<file path="src/rtl/dmem_arb_pkg.sv">
// -----------------------------------------------------------------------------
// dmem_arb_pkg
// Shared types and constants for the two-port data-memory arbiter.
//   state_e      : sequencer states IDLE -> ACCESS -> RESP
//   port_id_t    : requester identifier (port 0 = core LSU, port 1 = debug/DMA)
//   BE_*         : byte-enable patterns considered well-formed stores
//   be_is_legal  : helper that checks a byte-enable against the legal set
// Optional feature macro used by the arbiter: DMEM_ARB_ERR_EN
// -----------------------------------------------------------------------------
package dmem_arb_pkg;

    localparam int NUM_PORTS = 2;

    typedef enum logic [1:0] {
        IDLE   = 2'd0,
        ACCESS = 2'd1,
        RESP   = 2'd2
    } state_e;

    typedef logic port_id_t;

    localparam logic [3:0] BE_WORD    = 4'b1111;
    localparam logic [3:0] BE_HALF_LO = 4'b0011;
    localparam logic [3:0] BE_HALF_HI = 4'b1100;
    localparam logic [3:0] BE_BYTE_0  = 4'b0001;
    localparam logic [3:0] BE_BYTE_1  = 4'b0010;
    localparam logic [3:0] BE_BYTE_2  = 4'b0100;
    localparam logic [3:0] BE_BYTE_3  = 4'b1000;

    // Only naturally aligned word, halfword and byte stores are well-formed.
    function automatic logic be_is_legal(input logic [3:0] be);
        logic legal;
        legal = 1'b0;
        if ((be == BE_WORD)    || (be == BE_HALF_LO) || (be == BE_HALF_HI) ||
            (be == BE_BYTE_0)  || (be == BE_BYTE_1)  || (be == BE_BYTE_2)  ||
            (be == BE_BYTE_3)) begin
            legal = 1'b1;
        end
        return legal;
    endfunction

endpackage

</file>
<file path="src/rtl/dmem_be_merge.sv">
// -----------------------------------------------------------------------------
// dmem_be_merge
// Combinational byte-lane merge used for read-modify-write stores.
//   old_i  : word currently held in memory
//   new_i  : store data, byte lanes aligned to the address
//   be_i   : one enable per byte lane, 1 = take the lane from new_i
//   word_o : merged word to be written back
// -----------------------------------------------------------------------------
module dmem_be_merge #(
    parameter int REG_SIZE = 32
) (
    input  logic [REG_SIZE-1:0]   old_i,
    input  logic [REG_SIZE-1:0]   new_i,
    input  logic [REG_SIZE/8-1:0] be_i,
    output logic [REG_SIZE-1:0]   word_o
);

    // Start from the old word and overwrite only the enabled lanes.
    always_comb begin
        word_o = old_i;
        for (int b = 0; b < REG_SIZE/8; b++) begin
            if (be_i[b]) begin
                word_o[8*b +: 8] = new_i[8*b +: 8];
            end
        end
    end

endmodule

</file>
<file path="src/rtl/dmem_arbiter.sv">
// -----------------------------------------------------------------------------
// dmem_arbiter
// Shares one single-port data memory (combinational read, posedge write)
// between port 0 (core LSU) and port 1 (debug/DMA loader). Requests use a
// valid/ready handshake, grants are round-robin, stores are a single-cycle
// read-modify-write and every access returns a one-cycle registered response.
//   clk_i, rst_ni       : clock, asynchronous active-low reset
//   req_valid_i/ready_o : per-port request handshake
//   req_we_i, req_be_i  : store flag and byte enables per port
//   req_addr_i          : byte address per port
//   req_wdata_i         : store data per port
//   rsp_valid_o         : response pulse to the owning port
//   rsp_rdata_o         : load data (0 for stores)
//   rsp_err_o           : access error flag
//   mem_we_o/addr_o/wdata_o/rdata_i : memory interface
// Optional feature: define DMEM_ARB_ERR_EN to flag out-of-range addresses and
// malformed byte enables; otherwise addresses wrap modulo memory size.
// -----------------------------------------------------------------------------
module dmem_arbiter
    import dmem_arb_pkg::*;
#(
    parameter int REG_SIZE       = 32,
    parameter int MEM_SIZE_IN_KB = 1
) (
    input  logic                                    clk_i,
    input  logic                                    rst_ni,
    input  logic [NUM_PORTS-1:0]                    req_valid_i,
    output logic [NUM_PORTS-1:0]                    req_ready_o,
    input  logic [NUM_PORTS-1:0]                    req_we_i,
    input  logic [NUM_PORTS-1:0][REG_SIZE/8-1:0]    req_be_i,
    input  logic [NUM_PORTS-1:0][REG_SIZE-1:0]      req_addr_i,
    input  logic [NUM_PORTS-1:0][REG_SIZE-1:0]      req_wdata_i,
    output logic [NUM_PORTS-1:0]                    rsp_valid_o,
    output logic [REG_SIZE-1:0]                     rsp_rdata_o,
    output logic                                    rsp_err_o,
    output logic                                    mem_we_o,
    output logic [REG_SIZE-1:0]                     mem_addr_o,
    output logic [REG_SIZE-1:0]                     mem_wdata_o,
    input  logic [REG_SIZE-1:0]                     mem_rdata_i
);

    localparam int NO_OF_REGS = MEM_SIZE_IN_KB * 1024 / 4;
    localparam int IDX_W      = $clog2(NO_OF_REGS);
    localparam int BE_W       = REG_SIZE / 8;

    state_e              state_q, state_d;
    port_id_t            last_grant_q, last_grant_d;
    port_id_t            grant_q, grant_d;
    logic                we_q, we_d;
    logic [BE_W-1:0]     be_q, be_d;
    logic [REG_SIZE-1:0] addr_q, addr_d;
    logic [REG_SIZE-1:0] wdata_q, wdata_d;
    logic [REG_SIZE-1:0] rdata_q, rdata_d;
    logic                err_q, err_d;

    port_id_t            win;
    logic                access_err;
    logic [REG_SIZE-1:0] word_addr;
    logic [REG_SIZE-1:0] merged_word;
    logic                unused_addr_bits;

    // Round-robin pick: a lone requester always wins; on a tie the port that
    // was not granted last time goes first.
    always_comb begin
        win = 1'b0;
        if (&req_valid_i) begin
            win = ~last_grant_q;
        end else if (req_valid_i[1]) begin
            win = 1'b1;
        end
    end

`ifdef DMEM_ARB_ERR_EN
    assign access_err = (addr_q[REG_SIZE-1:2] >= (REG_SIZE-2)'(NO_OF_REGS)) ||
                        (we_q && !be_is_legal(be_q));
    assign word_addr  = {addr_q[REG_SIZE-1:2], 2'b00};
    assign unused_addr_bits = ^addr_q[1:0];
`else
    // Without checking, bits above the word index are dropped so the address
    // simply wraps around the memory.
    assign access_err = 1'b0;
    assign word_addr  = {{(REG_SIZE-IDX_W-2){1'b0}}, addr_q[IDX_W+1:2], 2'b00};
    assign unused_addr_bits = ^{addr_q[REG_SIZE-1:IDX_W+2], addr_q[1:0]};
`endif

    dmem_be_merge #(
        .REG_SIZE (REG_SIZE)
    ) u_merge (
        .old_i  (mem_rdata_i),
        .new_i  (wdata_q),
        .be_i   (be_q),
        .word_o (merged_word)
    );

    // State and captured-request registers; reset discards any transaction in
    // flight and leaves port 0 as the first winner.
    always_ff @(posedge clk_i or negedge rst_ni) begin
        if (!rst_ni) begin
            state_q      <= IDLE;
            last_grant_q <= 1'b1;
            grant_q      <= 1'b0;
            we_q         <= 1'b0;
            be_q         <= '0;
            addr_q       <= '0;
            wdata_q      <= '0;
            rdata_q      <= '0;
            err_q        <= 1'b0;
        end else begin
            state_q      <= state_d;
            last_grant_q <= last_grant_d;
            grant_q      <= grant_d;
            we_q         <= we_d;
            be_q         <= be_d;
            addr_q       <= addr_d;
            wdata_q      <= wdata_d;
            rdata_q      <= rdata_d;
            err_q        <= err_d;
        end
    end

    // Sequencer: IDLE accepts one request, ACCESS drives the memory for a
    // single cycle (store = read-modify-write), RESP pulses the response.
    always_comb begin
        state_d      = state_q;
        last_grant_d = last_grant_q;
        grant_d      = grant_q;
        we_d         = we_q;
        be_d         = be_q;
        addr_d       = addr_q;
        wdata_d      = wdata_q;
        rdata_d      = rdata_q;
        err_d        = err_q;
        req_ready_o  = '0;
        rsp_valid_o  = '0;
        rsp_rdata_o  = '0;
        rsp_err_o    = 1'b0;
        mem_we_o     = 1'b0;
        mem_addr_o   = '0;
        mem_wdata_o  = '0;

        case (state_q)
            IDLE: begin
                if (|req_valid_i) begin
                    req_ready_o[win] = 1'b1;
                    last_grant_d     = win;
                    grant_d          = win;
                    we_d             = req_we_i[win];
                    be_d             = req_be_i[win];
                    addr_d           = req_addr_i[win];
                    wdata_d          = req_wdata_i[win];
                    state_d          = ACCESS;
                end
            end
            ACCESS: begin
                mem_addr_o = word_addr;
                err_d      = access_err;
                rdata_d    = '0;
                if (!access_err) begin
                    if (we_q) begin
                        mem_wdata_o = merged_word;
                        mem_we_o    = |be_q;
                    end else begin
                        rdata_d = mem_rdata_i;
                    end
                end
                state_d = RESP;
            end
            RESP: begin
                rsp_valid_o[grant_q] = 1'b1;
                rsp_rdata_o          = rdata_q;
                rsp_err_o            = err_q;
                state_d              = IDLE;
            end
            default: begin
                state_d = IDLE;
            end
        endcase
    end

endmodule

</file>
<file path="config.mk">
export PLATFORM = ihp-sg13g2
export DESIGN_NAME = dmem_arbiter
export DESIGN_NICKNAME = d
export VERILOG_FILES = /design/src/rtl/dmem_arb_pkg.sv /design/src/rtl/dmem_be_merge.sv /design/src/rtl/dmem_arbiter.sv
export SDC_FILE = /design/constraint.sdc
export NUM_CORES = 1
export LEC_CHECK = 0
export BUFFER_PORTS_ARGS = -buffer_cell sg13g2_buf_2
export CORE_UTILIZATION = 48
export DETAILED_ROUTE_END_ITERATION = 10
export PLACE_DENSITY = 0.88
export SLEW_MARGIN = 20
export SYNTH_ARGS = -nofsm -noshare
export SYNTH_HDL_FRONTEND = slang
export SYNTH_HIERARCHICAL = 1
export SYNTH_SLANG_ARGS = --single-unit
</file>
<file path="constraint.sdc">
create_clock -name clk_i -period 0.95 [get_ports clk_i]
set_input_delay 0.095 -clock clk_i [delete_from_list [all_inputs] [get_ports clk_i]]
set_output_delay 0.095 -clock clk_i [all_outputs]
set_load 0.005 [all_outputs]
</file>
* After elaboration in Yosys (flattened, before gate mapping)
Cells that the tools add are included.
** Storage, ports and cells
- Bits in registers :: 83
- Input port bits :: 174
- Output and inout port bits :: 102
- Logic and storage cells :: 53
** Operators by class
- Order comparisons :: 4
- Eq/ne operators :: 3
- Muxes and demuxes :: 30
- Bitwise operators :: 1
- Reductions and logical operators :: 7
** Operators with widths (number)
- $mux 32 :: 6
- $mux 8 :: 4
- $mux 10 :: 3
- $mux 1 :: 8
- $mux 2 :: 4
- $mux 4 :: 2
- $lt 1x2->1 const B :: 2
- $pmux 2 s2 :: 1
- $reduce_and 2->1 :: 2
- $reduce_or 4->1 :: 1
- $demux 1 s1 :: 2
- $eq 2x1->1 const B :: 1
- $eq 2x2->1 const B :: 1
- $ge 1x1->1 const B :: 2
- $logic_and 1x1->1 :: 2
- $logic_not 2->1 :: 1
- $ne 2x2->1 const B :: 1
- $reduce_or 2->1 :: 1
- $not 1->1 :: 1

* Logic depth before layout (Yosys ltp)
Gate-level depths: netlist (run 1).
- Depth in word-level cells :: 8
- Depth in mapped cells :: 6
- Gate-level depth less buffers :: 4

* By module
Netlist (run 1), hierarchy kept.
** Modules (own cells, without submodules)
- dmem_arbiter :: instances 1, cells an instance 536, area an instance 8201.1 µm², sequential area each 3968.1 µm²
- dmem_be_merge :: instances 1, cells an instance 36, area an instance 762.0 µm², sequential area each 0.0 µm²

* Least setup slack after synthesis (run 1)
OpenSTA, ideal clock, no wires.
- Path kind :: register to register
- Start :: reg state_q[0]
- End :: reg addr_q[9]
- Setup time :: 127 ps
- Data arrival time :: 654 ps
- Required time :: 823 ps
- Path slack :: 169 ps
- Cell stages (with the launch flop) :: 6
- Buffers on the path :: 2
- Clock period less this slack :: 781 ps
- Cells stage by stage :: dfrbpq_1 > or2_1 > buf_2 > buf_2 > o21ai_1 > nand3_1
** Between the ends
- Cells in the longest elaborated chain, start to end :: 2
** Ends and longest elaborated chain
- start, declared :: line dmem_arbiter.sv:46 : state_e state_q, state_d;
- start signal, assigned :: line dmem_arbiter.sv:109 : state_q <= state_d;
- $logic_not 2->1 :: line dmem_arbiter.sv:141 : case (state_q)
- $reduce_and 2->1 (no line)
- end signal, assigned :: line dmem_arbiter.sv:114 : addr_q <= addr_d;
- end, declared :: line dmem_arbiter.sv:51 : logic [REG_SIZE-1:0] addr_q, addr_d;
Every way passes these cells.
A chain may end at the register's enable or synchronous reset.

* Worst setup path after layout (run 1)
- Start :: reg state_q[1]
- End :: out mem_wdata_o[25]
** Between the ends
- Cells in the longest elaborated chain, start to end :: 2
** Ends and longest elaborated chain
- $eq 2x1->1 :: line dmem_arbiter.sv:141
- $mux 32 :: line dmem_arbiter.sv:141
- end, declared :: line dmem_arbiter.sv:38 : output logic [REG_SIZE-1:0] mem_wdata_o,
Every way passes these cells.

==> impl_metrics.json, run 1 <==
{
  "status": "finished, violations left",
  "violations": "max-fanout violations, negative setup slack",
  "drc": 0,
  "drtPass1Iterations": 5,
  "final_nets": 1148,
  "design.core.area_um2": 18000,
  "worst_setup_path_end_kind": "primary output",
  "viasPerCell": 6.54,
  "drive_gt1_frac": 0.312,
  "peakVddDrop_mv": 16.6,
  "setup-tns-final_ps": -24740,
  "fin_crit_sh": 1.34,
  "synthCells": 572,
  "drv_slew": 0,
  "path_buf_inv": 4,
  "hold_viol": 0,
  "fmax_mhz": 788,
  "cts.sinks": 81,
  "r2r_end": "wdata_q[16]",
  "cts_buffer_depth": 2,
  "synth.cell_area_um2": 8960,
  "worstPathRequired_ps": 850,
  "drv_fanout": 1,
  "syn_area_per_cell_um2": 15.7,
  "cp-start-kind": "register",
  "place.gp.congestion": 0.591,
  "max-cap-violations": 0,
  "path_class": "reg2out",
  "dpl-instance-area_um2": 11300,
  "reg2reg_depth": 10,
  "cpMaxStageDelayCell": "dfrbpq_2",
  "dp.cells": 824,
  "setup_ws_ps": -318,
  "die_w_um": 172,
  "antenna_found_initial": 0,
  "grt_pass1_wl_um": 48000,
  "ys_seq_area_frac": 0.443,
  "areaGrowthSynthToFinish_pct": 59.6,
  "h-tree-depth": 4,
  "drt_iter0_drc": 593,
  "slowest_delay_ps": 200,
  "crit_family": "simple AND/OR/NAND/NOR gates",
  "rsz0062_at_grt": "yes",
  "seqPwrFrac": 0.418,
  "r2r_slack_ps": -240,
  "p_clk_frac": 0.131,
  "period_needed_ps": 1270,
  "grt_max_degree": 17,
  "hold-worst-slack_ps": 46.5,
  "finClkSkew_ps": 3.01,
  "fillers": 626,
  "antenna_left": 0,
  "place_worst_setup_slack_ps": -89.7,
  "rows": 35,
  "grtUsageTotal": 0.148,
  "io_pins": 276,
  "power_switching_uw": 5220,
  "arrival_ps": 1170,
  "final_cell_area_um2": 14300,
  "combPwrFrac": 0.451,
  "cts_root_buf": "buf_4",
  "tap-cell-count": 0,
  "instances_no_fill": 987,
  "clk_pin_slew_ps": 40,
  "layout_commonest_cell": "buf_2",
  "ys_types": 22,
  "postSynth.topFlopCell": "dfrbpq_1",
  "start_util": 0.497,
  "grt_overflow_total": 0,
  "switching_share": 0.296,
  "p_leak_uw": 0.403,
  "pwr_density_cell_nw_per_um2": 1230,
  "slew_headroom": 0.899,
  "grt_pass1_vias": 6183,
  "fp.dieH_um": 172,
  "final_cell_mix": "buf_2 (229), dlygate4sd3_1 (122), nand4_1 (90)",
  "vias": 6458,
  "path_max_fanout": 8,
  "finalSetupViolations": 126,
  "hold_path.class": "in2async",
  "wl_per_cell_um": 33.9,
  "diodes": 0,
  "synth_warnings": 4,
  "cts_tree": "built",
  "clock_latency_ps": 330,
  "hpwl_um": 20800,
  "dieArea_um2": 29500,
  "worstReg2RegStart": "state_q[1]",
  "crit_path_cell_trace": "nand2b_2 > inv_4 > and2_2 > buf_8 > buf_16 > and2_1 > buf_2",
  "tightest_slew_ps": 253,
  "cts_buffers": 17,
  "cellInternalPower_uw": 12400,
  "synth_seq_cells": 81,
  "portBuffers": 202,
  "wl_um": 33400
}
power groups by stage:
stage	logic [uW]	registers, uW	clock network [uW]
after global routing	8430	7470	2470
after global placement	5780	7270	0
after CTS	6850	7320	2320
after detailed placement	6050	7350	0
after floorplan	3990	7180	0
final	7950	7380	2310
sequential cells by signal, summed over array words and instances, names as in the netlist:
name,count
we_q,1
be_q,4
last_grant_q,1
state_q,2
addr_q,8
rdata_q,32
wdata_q,32
grant_q,1
repair_timing:
item / CTS / global route
hold buffers: 122 / 0
pin swaps: 21 / 73
endpoints found under the setup margin: 120 / 144
endpoints found under the hold margin: 77 / 0
resized for setup: 33 / 32
setup buffers: 5 / 7
cells by family (layout without fill, tap and decap cells):
logic type / after synthesis / after routing / synth area share
and+or+nand+nor: 288 / 288 / 0.304
other: 1 / 25 / 0.000810
AOI/OAI and AO/OA: 80 / 80 / 0.0810
muxes: 32 / 32 / 0.0648
DFF: 81 / 81 / 0.443
buffers and inverters: 90 / 481 / 0.107
synthesized netlist by cell type (2+ instances only):
library cell  count  area share
nor2b_1           3      0.0030
nand3_1          45       0.046
dfrbpq_1         81        0.44
nand2b_1         34       0.034
buf_4             2      0.0032
nand2_1          34       0.028
nor2_1            3      0.0024
mux2_1           32       0.065
buf_16            4       0.020
o21ai_1          80       0.081
and2_1           74       0.075
buf_1            40       0.032
buf_2            39       0.039
buf_8             4       0.011
nand4_1          90        0.11
per-stage QoR:
stage / total power [uW] / util
floorplan: 11200 / -
global placement: 13000 / 0.626
detailed placement: 13400 / 0.626
CTS: 16500 / 0.776
global route: 18400 / 0.793
finish: 17600 / 0.793
worst max-delay path by stage:
stage | from | endpoint | slack [ps] | cells past startpoint
finish | state_q[1] | mem_wdata_o[25] | -320 | 7
floorplan | state_q[0] | addr_q[9] | 170 | 5
detailed placement | state_q[0] | wdata_q[25] | -90 | 6
global placement | state_q[0] | wdata_q[1] | -20 | 6
global route | state_q[1] | mem_wdata_o[18] | -370 | 7
CTS | state_q[1] | mem_wdata_o[3] | -310 | 7
layout make-up:
cell class	instances	area, um2	area share
clock buffers	17	392	0.0274
clock inverters	15	81.6	0.00571
multi-input cells	400	4050	0.283
repair buffers	448	5620	0.393
inverters	1	10.9	0.000761
flip-flops and latches	81	3970	0.278
tie cells	25	181	0.0127
metal layers:
layer   vias to the layer above  wire length (um)  global-route usage
Metal1                     2866                 -                   -
Metal2                     3028             16700               0.397
Metal3                      549             12100               0.184
Metal4                       15              4480              0.0399
Metal5                        -                93                   0
Note: power is estimated with default switching activity, not from simulation.
==> run 2, diff against run 1 <==
--- a/config.mk
+++ b/config.mk
@@ -5,8 +5,9 @@
 export SDC_FILE = /design/constraint.sdc
 export NUM_CORES = 1
 export LEC_CHECK = 0
+export ABC_AREA = 1
 export BUFFER_PORTS_ARGS = -buffer_cell sg13g2_buf_2
-export CORE_UTILIZATION = 48
+export CORE_UTILIZATION = 49
 export DETAILED_ROUTE_END_ITERATION = 10
 export PLACE_DENSITY = 0.88
 export SLEW_MARGIN = 20
==> constraint.sdc (replaced) <==
create_clock -name clk_i -period 0.95 [get_ports clk_i]
set_input_delay 0.095 -clock clk_i [delete_from_list [all_inputs] [get_ports clk_i]]
set_output_delay 0.095 -clock clk_i [all_outputs]
set_load 0.01 [all_outputs]
==> run 2 against run 1 <==
Net effect:
- the run still ends with max-fanout violations, negative setup slack unresolved
- critical path type unchanged
- synthesized area grew 5.9%
- flip-flop and latch count unchanged
- first-iteration DRC count shrank 31%
- wire length down 12%
- total power is 19% higher
- synthesized cell count increased by 18%
==> impl_metrics.json, run 2 <==
{
  "fmax_mhz": 852,
  "cts.sinks": 81,
  "rows": 36,
  "ys_seq_area_frac": 0.418,
  "drt_iter0_drc": 410,
  "worst_setup_path_end_kind": "primary output",
  "peakVddDrop_mv": 48.8,
  "clock_latency_ps": 290,
  "cp_common_cell": "buf_2",
  "dieArea_um2": 30300,
  "cts_buffer_depth": 2,
  "crit_path_cell_trace": "buf_2 > nor2_2 > nand2_2 > buf_1 > buf_8 > nor2b_1 > buf_2",
  "hpwl_um": 19200,
  "setup-tns-final_ps": -17380,
  "finalSetupViolations": 150,
  "design.core.area_um2": 18900,
  "synth_warnings": 4,
  "pwr_density_cell_nw_per_um2": 1410,
  "vias": 5930,
  "postSynth.topFlopCell": "dfrbpq_1",
  "top_regs": "rdata_q (32), wdata_q (32), addr_q (8)",
  "tap-cell-count": 0,
  "ys_types": 21,
  "grt_overflow_total": 0,
  "period_needed_ps": 1170,
  "syn_area_per_cell_um2": 14.1,
  "areaGrowthSynthToFinish_pct": 56.7,
  "wl_um": 29400,
  "grt_pass1_vias": 5491,
  "grt_pass1_wl_um": 39500,
  "cp-start-kind": "register",
  "cts_root_buf": "buf_8",
  "antenna_left": 0,
  "rsz0062_at_grt": "yes",
  "fp.dieH_um": 174,
  "place.gp.congestion": 0.557,
  "final_cell_area_um2": 14900,
  "finClkSkew_ps": 7.26,
  "p_leak_uw": 0.436,
  "cpMaxStageDelayCell": "dfrbpq_1",
  "dpl-instance-area_um2": 11700,
  "max-cap-violations": 0,
  "final_cell_mix": "buf_2 (226), nand3_1 (123), nand2_2 (106)",
  "violations": "max-fanout violations, negative setup slack",
  "grt_max_degree": 17,
  "path_class": "reg2out",
  "drtPass1Iterations": 4,
  "viasPerCell": 5.72,
  "worstPathRequired_ps": 850,
  "yosysTopAreaCell": "dfrbpq_1",
  "path_max_fanout": 8,
  "setup_ws_ps": -223,
  "start_util": 0.503,
  "drc": 0,
  "io_pins": 276,
  "cts_tree": "built",
  "synthCells": 675,
  "synth_area_leaders": "dfrbpq_1 (42%), nand3_1 (12%), nand2_1 (8.0%)",
  "synth_top_area_frac": 0.418,
  "final_nets": 1197,
  "slowest_delay_ps": 190,
  "diodes": 0,
  "drive_gt1_frac": 0.444,
  "drv_fanout": 1,
  "status": "finished, violations left",
  "post-route-util": 0.788,
  "drt-metal2-wl_um": 16400,
  "drv_slew": 0,
  "die_w_um": 174,
  "hold-worst-slack_ps": 13.9,
  "tightest_slew_ps": 262,
  "layout_commonest_cell": "buf_2",
  "fin_crit_sh": 1.24,
  "slew_headroom": 0.896,
  "synth_common_cells": "nand3_1 (123), nand2_1 (105), dfrbpq_1 (81)",
  "route.metal3.wl_um": 10800,
  "cts_buffers": 17,
  "h-tree-depth": 4,
  "hold_path.class": "in2reg",
  "grtUsageTotal": 0.115,
  "routed-wl-metal4_um": 2150,
  "power_uw": 20900,
  "synth.most_common_cell": "nand3_1",
  "wl_per_cell_um": 28.4,
  "synth.cell_area_um2": 9490,
  "clk_pin_slew_ps": 30,
  "synth_seq_cells": 81,
  "hold_viol": 0,
  "antenna_found_initial": 0,
  "portBuffers": 202,
  "arrival_ps": 1080
}
## run 2: power breakdown
group	total (uW)	internal (uW)	switching [uW]
combinational	9670	5280	4390
clock	3800	2560	1240
sequential	7440	6800	637
total	20900	14600	6260
## run 2: through the flow
step | worst slack (ps) | std cells
after global routing | -304 | 1036
after detailed placement | -28.0 | 930
after CTS | -199 | 1030
after floorplan | 150 | 699
final | -223 | 1036
after global placement | -2.13 | 929
## run 2: final cells by class
cell class,instances,area [um2]
Clock buffer,17,749
Clock inverter,15,81.6
Fill cell,670,4000
Inverter,68,548
Multi-Input combinational cell,452,4270
Sequential cell,81,3980
Tie cell,25,181
Timing Repair Buffer,378,5070
## run 2: final timing paths
check                      cells after the start  slack [ps]      startpoint         endpoint
setup / recovery                               7        -220      state_q[1]  mem_wdata_o[31]
min in group asynchronous                      1          70          rst_ni      wdata_q[26]
max in group asynchronous                      3         550          rst_ni       wdata_q[2]
hold reg to reg                                2         300     wdata_q[25]      wdata_q[25]
setup reg to reg                               8        -120      state_q[1]      rdata_q[24]
hold / removal                                 3          10  req_addr_i[36]        addr_q[4]
## run 2: metal layers
metal   part of all wire  track usage
Metal3              0.37        0.153
Metal4             0.073      0.00552
Metal2              0.56        0.325
Metal5                 0            0
## run 2: critical path, delay by kind of cell (launching register included)
family / cells / cell delay, ps
flip-flops: 1 / 190
AND/OR/NAND/NOR: 3 / 220
buffers and inverters: 4 / 380
## run 2: cell families (layout without fill, tap and decap cells)
| family | count (synthesis) | after routing | synth area share |
|---|---|---|---|
| AND/OR/NAND/NOR | 418 | 418 | 0.390 |
| buffers and inverters | 141 | 478 | 0.159 |
| other | 1 | 25 | 0.000764 |
| flip-flops | 81 | 81 | 0.418 |
| AO/OA/AOI/OAI | 34 | 34 | 0.0325 |
## run 2: repair_timing
action,4_1_cts,5_1_grt
setup endpoints to repair,110,155
resized for setup,72,129
hold buffers,52,2
pin swaps,7,49
setup buffers,16,11
endpoints found under the hold margin,49,2
==> run 3, diff against run 2 <==
--- a/config.mk
+++ b/config.mk
@@ -9,6 +9,7 @@
 export BUFFER_PORTS_ARGS = -buffer_cell sg13g2_buf_2
 export CORE_UTILIZATION = 49
 export DETAILED_ROUTE_END_ITERATION = 10
+export MAX_ROUTING_LAYER = Metal4
 export PLACE_DENSITY = 0.88
 export SLEW_MARGIN = 20
 export SYNTH_ARGS = -nofsm -noshare
==> run 3 against run 2 <==
Net effect:
- the run still ends with max-fanout violations, negative setup slack unresolved
- sequential power about the same
- clock power is essentially flat
- first-iteration DRC count increased by 27%
- sequential share of layout area fell by 0.18 points
- register-to-register slack got worse by 80 ps
- largest power group unchanged
==> impl_metrics.json, run 3 (same netlist as run 2, synthesis figures left out) <==
{
  "grtUsageTotal": 0.160,
  "cp-start-kind": "register",
  "slew_headroom": 0.898,
  "p_leak_uw": 0.434,
  "status": "finished, violations left",
  "cts_root_buf": "buf_8",
  "clock_latency_ps": 300,
  "peakVddDrop_mv": 27.7,
  "fin_crit_sh": 1.23,
  "h-tree-depth": 4,
  "areaGrowthSynthToFinish_pct": 57.7,
  "dieArea_um2": 30300,
  "drtPass1Iterations": 4,
  "finClkSkew_ps": 8.85,
  "wl_per_cell_um": 28.8,
  "tap-cell-count": 0,
  "multiInputGateArea_um2": 4260,
  "hpwl_um": 19200,
  "worst_setup_path_end_kind": "primary output",
  "instances_no_fill": 1037,
  "setup_ws_ps": -220,
  "cts_buffers": 17,
  "drc": 0,
  "io_pins": 276,
  "grt_max_degree": 17,
  "hold_viol": 0,
  "top_regs": "rdata_q (32), wdata_q (32), addr_q (8)",
  "antenna_left": 0,
  "route.metal3.wl_um": 11000,
  "r2r_slack_ps": -200,
  "design.core.area_um2": 18900,
  "portBuffers": 202,
  "fmax_mhz": 854,
  "place.gp.congestion": 0.696,
  "cp_common_cell": "buf_2",
  "antenna_found_initial": 0,
  "drv_slew": 0,
  "vias": 5929,
  "rows": 36,
  "grt_pass1_wl_um": 39700,
  "period_needed_ps": 1170,
  "cpMaxStageDelayCell": "dfrbpq_1",
  "grt_overflow_total": 0,
  "hold_path.class": "in2reg",
  "cts.sinks": 81,
  "drive_gt1_frac": 0.441,
  "final_cell_mix": "buf_2 (225), nand3_1 (123), nand2_2 (102)",
  "final_nets": 1198,
  "fp.dieH_um": 174,
  "dp.cells": 930,
  "grt_pass1_vias": 5538,
  "viasPerCell": 5.72,
  "routed-wl-metal4_um": 2290,
  "pwr_density_cell_nw_per_um2": 1410,
  "layout_commonest_cell": "buf_2",
  "worstPathRequired_ps": 850,
  "drv_fanout": 1,
  "path_max_fanout": 7,
  "cts_tree": "built",
  "die_w_um": 174,
  "start_util": 0.503,
  "slowest_delay_ps": 170,
  "max-cap-violations": 0,
  "drt_iter0_drc": 519,
  "wl_um": 29800,
  "tightest_slew_ps": 255,
  "clk_pin_slew_ps": 30,
  "cts_buffer_depth": 2,
  "regArea_um2": 3970,
  "finalSetupViolations": 129,
  "fillers": 669,
  "drt-metal2-wl_um": 16600,
  "path_class": "reg2out",
  "setup-tns-final_ps": -14700,
  "diodes": 0,
  "violations": "max-fanout violations, negative setup slack",
  "crit_path_cell_trace": "buf_2 > nor2_2 > nand2_2 > buf_8 > buf_2 > nor2b_1 > buf_2",
  "arrival_ps": 1080,
  "rsz0062_at_grt": "yes"
}
## run 3: critical path, delay by kind of cell, from the launching register on
family / cells / cell delay [ps]
flip-flops: 1 / 170
AND/OR/NAND/NOR: 3 / 220
buffers and inverters: 4 / 390
## run 3: worst paths after layout
check                            endpoint  cells past startpoint            start
max in group asynchronous    last_grant_q                      3           rst_ni
min in group asynchronous     wdata_q[25]                      1           rst_ni
setup reg to reg                  grant_q                     10       state_q[1]
hold reg to reg               wdata_q[18]                      2      wdata_q[18]
hold / removal                rdata_q[14]                      3  mem_rdata_i[14]
setup / recovery           mem_wdata_o[0]                      7       state_q[1]
## run 3: where the power goes
group | switching, uW | total, uW | internal (uW)
Clock | 1250 | 3820 | 2570
Combinational | 4380 | 9860 | 5480
Sequential | 622 | 7420 | 6800
## run 3: layer usage
layer	vias up	share of wire	track usage
Metal1	2889	-	-
Metal2	2724	0.56	0.322
Metal3	316	0.37	0.153
Metal4	0	0.077	0.00806
Metal5	-	0	-
## run 3: what timing repair did
action	CTS	global route
gates resized for setup	72	126
hold endpoints to repair	49	0
setup buffers	16	9
endpoints found under the setup margin	110	155
hold buffers	52	0
pin swaps	7	51
## run 3: layout make-up
cell class,instances,area share
sequential,81,0.265
clock inverter,15,0.00545
clock buffer,17,0.0500
multi-input combinational,452,0.284
tie,25,0.0121
inverter,68,0.0355
timing repair buffer,379,0.347
## run 3: stage by stage
step           hold WS, ps  utilization  worst slack, ps  cell area (um2)  power [uW]
3_5_place_dp           283        0.618            -28.0            11700       13600
6_report              5.03        0.793             -220            15000       21100
2_1_floorplan          192            -              150             9670       11800
3_3_place_gp           279        0.617            -2.13            11700       13500
4_1_cts             0.0339        0.735             -199            13900       18500
5_1_grt              -9.97        0.793             -267            15000       22000
